## config.mk

```make
export PLATFORM = ihp-sg13g2
export DESIGN_NAME = ndn_prefix_tx
export DESIGN_NICKNAME = d
export VERILOG_FILES = /design/src/rtl/ndn_prefix_tx.sv
export SDC_FILE = /design/constraint.sdc
export NUM_CORES = 1
export LEC_CHECK = 0
export ABC_CLOCK_PERIOD_IN_PS = 1700
export BUFFER_PORTS_ARGS = -buffer_cell sg13g2_buf_4
export CELL_PAD_IN_SITES_DETAIL_PLACEMENT = 0
export CELL_PAD_IN_SITES_GLOBAL_PLACEMENT = 1
export CORE_UTILIZATION = 45
export CTS_CLUSTER_DIAMETER = 120
export CTS_CLUSTER_SIZE = 7
export DETAILED_ROUTE_END_ITERATION = 7
export MAX_ROUTING_LAYER = Metal4
export PLACE_DENSITY = 0.77
export SLEW_MARGIN = 15
export SYNTH_ARGS = -nofsm -noshare
export SYNTH_HDL_FRONTEND = slang
export SYNTH_SLANG_ARGS = --single-unit
```

## constraint.sdc

```tcl
create_clock -name clk -period 1.7 [get_ports clk]
set_input_delay 0.085 -clock clk [delete_from_list [all_inputs] [get_ports clk]]
set_output_delay 0.085 -clock clk [all_outputs]
set_load 0.005 [all_outputs]
```

## src/rtl/ndn_prefix_tx.sv

```systemverilog
// NDN name-prefix serializer: queues (prefix, len) requests and emits each prefix
// MSB-first as LANE_W-bit beats framed by tx_sof/tx_eof.
module ndn_prefix_tx #(
    parameter int PREFIX_W = 64,
    parameter int LEN_W    = 7,
    parameter int LANE_W   = 1,
    parameter int DEPTH    = 4,
    localparam int BITS_W  = $clog2(LANE_W) + 1,
    localparam int CNT_W   = $clog2(DEPTH) + 1
) (
    input  logic                clk,
    input  logic                rst,
    input  logic                in_valid,
    output logic                in_ready,
    input  logic [PREFIX_W-1:0] prefix,
    input  logic [LEN_W-1:0]    len,
    output logic                tx_valid,
    input  logic                tx_ready,
    output logic [LANE_W-1:0]   tx_data,
    output logic [BITS_W-1:0]   tx_bits,
    output logic                tx_sof,
    output logic                tx_eof,
    output logic [LEN_W-1:0]    tx_len,
    output logic [CNT_W-1:0]    q_count,
    output logic [15:0]         frames_sent,
    output logic                fsm_state
);

    localparam int PTR_W = $clog2(DEPTH);

    typedef enum logic {
        IDLE = 1'b0,
        SEND = 1'b1
    } state_t;

    // Handshakes: a transfer happens on a rising edge where valid=1 and ready=1.
    // Once tx_valid is high, the beat (data/bits/sof/eof) holds until it transfers;
    // in_ready depends only on queue occupancy, never on tx_ready or a same-cycle pop.

    state_t state, next_state;

    logic [PREFIX_W-1:0] q_prefix [DEPTH];
    logic [LEN_W-1:0]    q_len    [DEPTH];
    logic [PTR_W-1:0]    wr_ptr, rd_ptr;
    logic [CNT_W-1:0]    count;

    logic [PREFIX_W-1:0] shreg;
    logic [LEN_W-1:0]    rem;
    logic [LEN_W-1:0]    cur_len;
    logic                first_beat;
    logic [15:0]         frame_cnt;

    logic                push, pop, load;
    logic                beat_xfer, last_beat, eof_xfer;
    logic [LEN_W-1:0]    len_clamped;
    logic [LEN_W-1:0]    head_len;
    logic [PREFIX_W-1:0] head_prefix;

    assign in_ready    = (count < CNT_W'(DEPTH));
    assign push        = in_valid && in_ready;
    assign len_clamped = (len > LEN_W'(PREFIX_W)) ? LEN_W'(PREFIX_W) : len;
    assign head_len    = q_len[rd_ptr];
    assign head_prefix = q_prefix[rd_ptr];

    assign beat_xfer = (state == SEND) && tx_ready;
    assign last_beat = (rem <= LEN_W'(LANE_W));
    assign eof_xfer  = beat_xfer && last_beat;

    // Request queue storage; occupancy is tracked by count, so no reset is needed here.
    always_ff @(posedge clk) begin
        if (push) begin
            q_prefix[wr_ptr] <= prefix;
            q_len[wr_ptr]    <= len_clamped;
        end
    end

    always_ff @(posedge clk or negedge rst) begin
        if (!rst) begin
            wr_ptr <= '0;
            rd_ptr <= '0;
            count  <= '0;
        end else begin
            if (push) wr_ptr <= wr_ptr + 1'b1;
            if (pop)  rd_ptr <= rd_ptr + 1'b1;
            case ({push, pop})
                2'b10:   count <= count + 1'b1;
                2'b01:   count <= count - 1'b1;
                default: count <= count;
            endcase
        end
    end

    always_ff @(posedge clk or negedge rst) begin
        if (!rst) state <= IDLE;
        else      state <= next_state;
    end

    // A zero-length head is popped and dropped; the last beat of a frame can
    // pop the next request on the same edge so frames run back to back.
    always_comb begin
        next_state = state;
        pop        = 1'b0;
        load       = 1'b0;
        case (state)
            IDLE: begin
                if (count != '0) begin
                    pop = 1'b1;
                    if (head_len != '0) begin
                        load       = 1'b1;
                        next_state = SEND;
                    end
                end
            end
            SEND: begin
                if (eof_xfer) begin
                    if (count != '0) begin
                        pop = 1'b1;
                        if (head_len != '0) load = 1'b1;
                        else                next_state = IDLE;
                    end else begin
                        next_state = IDLE;
                    end
                end
            end
            default: next_state = IDLE;
        endcase
    end

    always_ff @(posedge clk or negedge rst) begin
        if (!rst) begin
            shreg      <= '0;
            rem        <= '0;
            cur_len    <= '0;
            first_beat <= 1'b0;
        end else if (load) begin
            shreg      <= head_prefix << (LEN_W'(PREFIX_W) - head_len);
            rem        <= head_len;
            cur_len    <= head_len;
            first_beat <= 1'b1;
        end else if (beat_xfer) begin
            shreg      <= shreg << LANE_W;
            rem        <= rem - LEN_W'(LANE_W);
            first_beat <= 1'b0;
        end
    end

    always_ff @(posedge clk or negedge rst) begin
        if (!rst)          frame_cnt <= '0;
        else if (eof_xfer) frame_cnt <= frame_cnt + 16'd1;
    end

    // Zeros shifted in behind the prefix keep unused bits of a short last beat clear.
    always_comb begin
        tx_valid = 1'b0;
        tx_data  = '0;
        tx_bits  = '0;
        tx_sof   = 1'b0;
        tx_eof   = 1'b0;
        if (state == SEND) begin
            tx_valid = 1'b1;
            tx_data  = shreg[PREFIX_W-1 -: LANE_W];
            tx_bits  = last_beat ? BITS_W'(rem) : BITS_W'(LANE_W);
            tx_sof   = first_beat;
            tx_eof   = last_beat;
        end
    end

    assign tx_len      = cur_len;
    assign q_count     = count;
    assign frames_sent = frame_cnt;
    assign fsm_state   = (state == SEND);

endmodule

```

==> impl_metrics.toml, run 1 <==
[layout]
fin_cells = 2600
final_area_um2 = 52100
num-fill-cells = 4070
syn_to_final_growth_pct = 33.7
multi_input_area_um2 = 18000
drive_gt1_share_pct = 20.3
regArea_um2 = 19000
antenna_cells = 0
nets = 2669

[yosys]
synth_seq_area_share_pct = 48.7
synth_top_area_share_pct = 48.7
syn_area_um2 = 38900
ys.flop_type = "dfrbpq_1"
yosysWarnings = 1
synth.largest_area_cell = "dfrbpq_1"
synth_cells = 1701
synth_cell_types = 37
ys_ff_latch = 387
synthTopCellsByArea = "dfrbpq_1 (49%), mux2_1 (18%), mux4_1 (14%)"
yosys-top-cells-count = "dfrbpq_1 (387), mux2_1 (378), mux4_1 (144)"
syn_avg_cell_area_um2 = 22.9
synthMostInstantiatedCell = "dfrbpq_1"

[setup_path]
worstReg2RegStart = "rd_ptr[0]"
critical_path.max_fanout = 7
worst_r2r_path_depth = 12
rrSetupSlack_ps = -320
end_kind = "register"
cp-startpoint = "rd_ptr[0]"
worstPathRequired_ps = 1860
crit_end = "shreg[60]"
worst_ep_arrival_time_ps = 2180
worstSetupPathType = "register to register"
regToRegEndpoint = "shreg[60]"
cp-start-kind = "register"

[floorplanning]
chipHeight_um = 329
coreArea_um2 = 85500
num_io_pins = 108
num_rows = 77
fp.dieW_um = 329
taps = 0
die-area_um2 = 108000
start_util_pct = 45.5

[placed_design]
place_hpwl_um = 62700
dp_cells = 2373
io_buffers = 107
place.gp.congestion = 0.657
placed_area_um2 = 45700

[global_route]
busiest_layer = "Metal2"
grt_pass1_vias = 17300
antenna_found_initial = 0
track_usage_pct = 13.4
grt_pass1_wl_um = 125000
globalRoutemetal4Util_pct = 0.388
grt_use_metal3_pct = 15.7
metal2_usage_pct = 23.6
grt_max_degree = 9
overflow = 0

[run_status]
status = "finished with violations"
violations = "negative setup slack"

[clocking]
clk_pin_slew_ps = 30
numCtsBuffers = 65
cts.sinks = 387
root_buffer = "buf_16"
cts_tree = "built"
cts_max_level = 3
clk_latency_ps = 290
clk_path_buf_depth = 3

[drt]
wirelength_um = 81500
first_pass_iters = 5
ant_nets = 0
drt_iter0_drc = 832
dr_total_vias = 16000
wl_per_cell_um = 31.3
drc = 0
vias_per_cell = 6.16

[sta]
min_period_ps = 2020
relSlewSlack_pct = 82.9
rsz0062_at_grt = "yes"
final_max_slew_viol_count = 0
fmax_ghz = 0.496
period_share_pct = 119
setup_violations = 77
holdWs_ps = 47.3
worst_slew_pin_slew_ps = 429
tns_ps = -18660
finalWorstSetupSlack_ps = -316
clock_skew_ps = 10.5
hold_violations = 0
drv_fanout = 0

[min_path]
hold_path.class = "primary input to register"
min_from = "len[1]"

[run]
max_cap_violations = 0
per-stage QoR:
step | util [%] | setup slack [ps]
after global placement | 53.5 | -393
after global routing | 60.9 | -389
after floorplan | - | -109
after detailed placement | 53.5 | -390
final | 60.9 | -316
after CTS | 60.0 | -273
what timing repair did:
item                                    CTS  global route
pin swaps                                71            72
resized for setup                       156            92
endpoints found under the hold margin   266             0
endpoints found under the setup margin   77           130
hold buffers                             68             0
setup buffers                            55            36
cell usage in the layout (no fill, tap or decap), types with 81 or more instances in the layout:
| cell type | synthesis | final |
|---|---|---|
| tiehi | 1 | 284 |
| buf_2 | 50 | 85 |
| mux4_1 | 144 | 144 |
| buf_16 | 1 | 91 |
| nand2_1 | 118 | 81 |
| buf_4 | 39 | 137 |
| buf_8 | 15 | 102 |
| buf_1 | 74 | 310 |
| mux2_1 | 378 | 363 |
| o21ai_1 | 115 | 115 |
| dfrbpq_1 | 387 | 385 |
sequential cells by signal (all words and copies together), names as in the netlist:
signal	cells
fsm_state	1
q_len	28
q_prefix	256
tx_len	7
frames_sent	16
rem	7
shreg	64
first_beat	1
rd_ptr	2
q_count	3
wr_ptr	2
cell type report:
type                       instances  share of cell area [%]
sequential                       387                    36.4
multi-input combinational       1073                    34.6
timing repair buffer             722                    18.6
clock buffer                      71                    5.75
tie                              284                    3.96
inverter                          61                   0.638
clock inverter                     2                  0.0314
critical path, stage by stage (launching register included):
cell	delay, ps
dfrbpq_2	210
buf_8	110
buf_8	70
mux4_1	220
or4_1	290
buf_2	120
or4_1	260
a21oi_2	150
nand2_2	100
nor2_2	100
buf_1	100
a221oi_1	70
a22oi_1	100
routing by layer:
metal | routed length (µm) | vias to the layer above
Metal5 | 0 | -
Metal4 | 2710 | 0
Metal2 | 42900 | 7447
Metal3 | 35800 | 339
Metal1 | - | 8221
worst min-delay path by stage:
| stage | endpoint | slack, ps | cells past startpoint |
|---|---|---|---|
| final | q_len[0][1] | 50 | 3 |
| after global routing | q_len[2][2] | 10 | 3 |
| after CTS | q_len[0][2] | 4 | 3 |
| after detailed placement | q_len[1][4] | 280 | 2 |
| after global placement | frames_sent[15] | 270 | 1 |
| after floorplan | first_beat | 180 | 0 |
logic make-up (layout without fill, tap and decap cells):
family | Yosys count | count (layout) | synth area share, %
muxes | 525 | 525 | 31.9
DFF | 387 | 387 | 48.7
and+or+nand+nor | 269 | 269 | 5.98
AOI/OAI and AO/OA | 248 | 248 | 6.40
buffers and inverters | 240 | 856 | 5.88
xor gates and xnor gates | 31 | 31 | 1.16
other | 1 | 284 | 0.0186
Power of run 1 is not shown: default switching activity piles up to over one toggle a cycle in this logic, so the estimate is an artifact.
==> inputs of run 2 (changes only) <==
- RECOVER_POWER: not set -> 50
==> impl_metrics.toml, run 2 (synthesized netlist as in run 1, its figures left out) <==
[layout]
largest_reg_flops = 256
drive_gt1_share_pct = 18.7
antenna_cells = 0
num-fill-cells = 4086
syn_to_final_growth_pct = 33.4
regMostFlops = "q_prefix"
mostFrequentLayoutCell = "dfrbpq_1"
utilization_pct = 60.7
most-common-layout-cells = "dfrbpq_1 (385), mux2_1 (363), buf_1 (318)"
largestRegisters = "q_prefix: 256 flops, shreg: 64 flops, q_len: 28 flops"
nets = 2669

[global_route]
grt_pass1_wl_um = 125000
grt_max_degree = 9
grt_use_metal3_pct = 15.7
metal2_usage_pct = 23.6
track_usage_pct = 13.4
antenna_found_initial = 0
busiest_layer = "Metal2"
globalRoutemetal4Util_pct = 0.388
overflow = 0
grt_pass1_vias = 17300

[run]
max_cap_violations = 0

[setup_path]
cp.depth = 12
path_delay_family = "simple AND/OR/NAND/NOR gates"
crit_chain = "buf_8, buf_8, mux4_1, or4_1, buf_2, or4_1, a21oi_2, nand2_2, nor2_2, buf_1, a221oi_1, a22oi_1"
critical_path.max_fanout = 7
cp-start-kind = "register"
worstPathRequired_ps = 1860
worst_r2r_path_depth = 12
worstSetupPathType = "register to register"
slowest_stage = "or4_1"
end_kind = "register"
worst_ep_arrival_time_ps = 2190
timing.critical_path.buf_inv = 4
cpPeakStageDelay_ps = 300

[clocking]
cts.sinks = 387
root_buffer = "buf_16"
clk_path_buf_depth = 3
cts_tree = "built"
clk_latency_ps = 290
clk_pin_slew_ps = 30
numCtsBuffers = 65
cts_max_level = 3

[run_status]
status = "finished with violations"
violations = "negative setup slack"

[drt]
wl_per_cell_um = 31.3
drt_iter0_drc = 823
wirelength_um = 81300
dr_total_vias = 16000
first_pass_iters = 4
drc = 0
wl_metal4_um = 2740
wl_metal2_um = 42800
dr_wl_metal3_um = 35800
vias_per_cell = 6.16
ant_nets = 0

[sta]
clock_skew_ps = 9.89
final_max_slew_viol_count = 0
setup_violations = 110
worst_slew_pin_slew_ps = 415
period_share_pct = 119
hold_violations = 0
fmax_ghz = 0.493
min_period_ps = 2030
finalWorstSetupSlack_ps = -329
tns_ps = -20310
drv_fanout = 0
relSlewSlack_pct = 83.4
rsz0062_at_grt = "yes"

[min_path]
hold_path.class = "primary input to register"
hold_depth = 3

[floorplanning]
num_rows = 77
chipHeight_um = 329
die-area_um2 = 108000
start_util_pct = 45.5
num_io_pins = 108
taps = 0
fp.dieW_um = 329
coreArea_um2 = 85500

[placed_design]
place_hpwl_um = 62700
dpl_worst_slack_ps = -390
io_buffers = 107
place.gp.congestion = 0.657
[run 2: cell types whose count changed in the layout (fill, tap and decap cells not counted)]
| cell | previous run | this run |
|---|---|---|
| buf_4 | 137 | 101 |
| and3_1 | 7 | 9 |
| and3_2 | 2 | 0 |
| nor4_1 | 3 | 4 |
| nor4_2 | 2 | 1 |
| buf_2 | 85 | 87 |
| dlygate4sd2_1 | 0 | 32 |
| buf_8 | 102 | 96 |
| buf_1 | 310 | 318 |
[run 2: final cells by class]
type	count	area, µm²	share of cell area (%)
Timing Repair Buffer	722	9540	18.4
Sequential cell	387	19000	36.5
Tie cell	284	2060	3.97
Inverter	61	332	0.639
Multi-Input combinational cell	1073	18000	34.7
Clock inverter	2	16.3	0.0314
Clock buffer	71	2990	5.76
[run 2: stage by stage]
stage	hold slack [ps]	instance area, µm²	instances
2_1_floorplan	182	41400	1984
3_3_place_gp	268	45700	2373
3_5_place_dp	278	45700	2373
4_1_cts	3.83	51300	2567
5_1_grt	12.5	51900	2600
6_report	50.1	51900	2600
[run 2: final timing paths]
check / to / start / slack (ps)
max: shreg[60] / rd_ptr[0] / -330
min: q_len[0][1] / len[1] / 50
max reg2reg: shreg[60] / rd_ptr[0] / -330
min reg2reg: frames_sent[15] / frames_sent[15] / 280
max in group asynchronous: shreg[53] / rst / 640
min in group asynchronous: tx_len[2] / rst / 490
[run 2: metal layers]
| layer | vias up | share of wire [%] |
|---|---|---|
| Metal1 | 8225 | - |
| Metal2 | 7448 | 53 |
| Metal3 | 348 | 44 |
| Metal4 | 0 | 3.4 |
| Metal5 | - | 0 |
[run 2: tightest hold or removal path, stage by stage]
cell and delay (ps):
buf_4 60, nand2b_1 90, o21ai_1 70
[run 2: what timing repair did]
| action | in CTS | in global routing |
|---|---|---|
| endpoints found under the hold margin | 266 | 0 |
| cloned | 0 | 0 |
| setup buffers | 55 | 36 |
| resized for setup | 156 | 92 |
| endpoints found under the setup margin | 77 | 130 |
| pin swaps | 71 | 72 |
| hold buffers | 68 | 0 |
Power of run 2 is left out for the same reason.
==> inputs of run 3 (changes only) <==
- ABC_AREA: not set -> 1
- CORE_UTILIZATION: 45 -> 44
- PLACE_DENSITY: 0.77 -> 0.81
- REMOVE_ABC_BUFFERS: not set -> 1
- SLEW_MARGIN: 15 -> 20
==> impl_metrics.toml, run 3 <==
[run_status]
status = "finished with violations"
violations = "negative setup slack"

[clocking]
cts_tree = "built"
cts.sinks = 387
cts_max_level = 3
clk_latency_ps = 300
numCtsBuffers = 65
root_buffer = "buf_16"
clk_pin_slew_ps = 20
clk_path_buf_depth = 3

[yosys]
ys_ff_latch = 387
synth_top_area_share_pct = 44.6
yosys-top-cells-count = "nand2_1 (1053), nand3_1 (447), dfrbpq_1 (387)"
synth_cell_types = 34
synth_cells = 3092
ys.flop_type = "dfrbpq_1"
synth.largest_area_cell = "dfrbpq_1"
yosysWarnings = 1
synthTopCellsByArea = "dfrbpq_1 (45%), nand2_1 (18%), nand3_1 (9.6%)"
syn_avg_cell_area_um2 = 13.7
synthMostInstantiatedCell = "nand2_1"
synth_seq_area_share_pct = 44.6
syn_area_um2 = 42500

[sta]
worst_slew_pin_slew_ps = 493
period_share_pct = 124
hold_violations = 0
drv_fanout = 0
clock_skew_ps = 12.0
min_period_ps = 2100
fmax_ghz = 0.476
finalWorstSetupSlack_ps = -402
rsz0062_at_grt = "yes"
setup_violations = 82
final_max_slew_viol_count = 0
relSlewSlack_pct = 80.3
tns_ps = -22800

[setup_path]
worstPathRequired_ps = 1870
path_delay_family = "simple AND/OR/NAND/NOR gates"
cpPeakStageDelay_ps = 230
worst_ep_arrival_time_ps = 2280
cp-start-kind = "register"
critical_path.max_fanout = 8
end_kind = "register"
timing.critical_path.buf_inv = 8
worstSetupPathType = "register to register"
worst_path_most_repeated_cell = "nand2_2"
slowest_stage = "dfrbpq_2"
crit_chain = "inv_4, buf_8, nand2_2, nand3_1, nand2_2, nand3_1, nor2_2, nand2_2, inv_4, buf_1, nand2_2, and2_2, nor3_2, buf_8, buf_16, buf_16, buf_2, nand2_2, nand3_1, nand2_1, nand2_1"

[drt]
vias_per_cell = 5.72
drc = 0
first_pass_iters = 5
dr_total_vias = 23300
wl_per_cell_um = 24.5
drt_iter0_drc = 1303
wirelength_um = 99900
ant_nets = 0

[placed_design]
dpl_worst_slack_ps = -507
place.gp.congestion = 0.694
place_hpwl_um = 78200
dp_cells = 3851
io_buffers = 107

[layout]
regMostFlops = "q_prefix"
nets = 4149
syn_to_final_growth_pct = 32.0
largest_reg_flops = 256
drive_gt1_share_pct = 14.9
mostFrequentLayoutCell = "nand2_1"
num-fill-cells = 5266
fin_cells = 4076
utilization_pct = 59.0
antenna_cells = 0
largestRegisters = "q_prefix: 256 flops, shreg: 64 flops, q_len: 28 flops"
most-common-layout-cells = "nand2_1 (941), nand3_1 (447), buf_1 (426)"

[floorplanning]
start_util_pct = 44.7
num_rows = 81
num_io_pins = 108
chipHeight_um = 346
die-area_um2 = 119000
fp.dieW_um = 346
taps = 0
coreArea_um2 = 94900

[global_route]
grt_max_degree = 9
grt_pass1_wl_um = 156000
track_usage_pct = 14.6
antenna_found_initial = 0
overflow = 0
grt_pass1_vias = 23900

[power]
vdd_drop_max_v = 0.0477
total_power_mw = 48.1
leakage_nw = 2790
p_per_area_nw_per_um2 = 858

[min_path]
hold_path.class = "primary input to register"

[run]
max_cap_violations = 0
==> run 3: cell types whose count changed in the layout (fill, tap and decap cells not counted), sizes merged, moves of 139 or more <==
cell and delta:
nand2 +943, o21ai +146, mux4 -144, buf +139, mux2 -363, nand3 +435
==> run 3: path summary, 6_finish.rpt <==
path	cells after the start	slack, ps	startpoint	to
worst max register to register	21	-400	rd_ptr[0]	shreg[37]
max in group asynchronous	4	640	rst	rem[1]
worst min-delay path	3	40	prefix[20]	q_prefix[3][20]
worst min register to register	1	290	frames_sent[6]	frames_sent[6]
min in group asynchronous	2	550	rst	shreg[16]
worst max-delay path	21	-400	rd_ptr[0]	shreg[37]
==> run 3: area by class of cell <==
type / count / area [µm²] / area share, %
Multi-Input combinational cell: 2308 / 19900 / 35.5
Sequential cell: 387 / 19000 / 33.8
Timing Repair Buffer: 857 / 11200 / 19.9
Clock buffer: 65 / 2950 / 5.26
Tie cell: 284 / 2060 / 3.68
Inverter: 171 / 1020 / 1.82
Clock inverter: 4 / 23.6 / 0.0421
==> run 3: metrics by stage <==
stage | cell area [µm²] | hold slack [ps]
3_3_place_gp | 49200 | 275
5_1_grt | 56100 | 14.7
6_report | 56100 | 42.8
4_1_cts | 55100 | 4.76
3_5_place_dp | 49200 | 281
2_1_floorplan | 41300 | 182
==> run 3: worst reg2reg max path, delay by kind of cell (launching register included) <==
family                 cells  stage delay [ps]
buffers and inverters      8              650
DFF                        1              230
and+or+nand+nor           13             1110
==> run 3: timing repair <==
action,in CTS,in global routing
gates cloned,0,0
hold buffers,57,0
resized for setup,237,118
endpoints found under the setup margin,79,84
setup buffers,68,46
pin swaps,128,132
endpoints found under the hold margin,164,0
==> run 3: routing by layer <==
layer   share of wire (%)  up-vias  GRT usage, %  wire length [µm]
Metal1                  -    12000             -                 -
Metal2                 51    10600          25.5             50900
Metal3                 45      647          17.3             44600
Metal4                4.4        0         0.358              4420
Metal5                  0        -             -                 0
==> run 3: power breakdown <==
part,switching (mW),internal [mW]
Combinational,13.6,11.8
Clock,2.85,5.56
Sequential,0.451,13.8
Total,16.9,31.2
==> run 3: cells by family (layout without fill, tap and decap cells) <==
logic type / count (synthesis) / in the layout / synth area share, %
flip-flops: 387 / 387 / 44.6
buffers and inverters: 396 / 1097 / 9.88
other: 1 / 284 / 0.0171
AND/OR/NAND/NOR: 1814 / 1814 / 33.9
AO/OA/AOI/OAI: 453 / 453 / 10.0
multiplexers: 18 / 18 / 0.769
XOR/XNOR: 23 / 23 / 0.786
(Power assumes the default switching activity.)
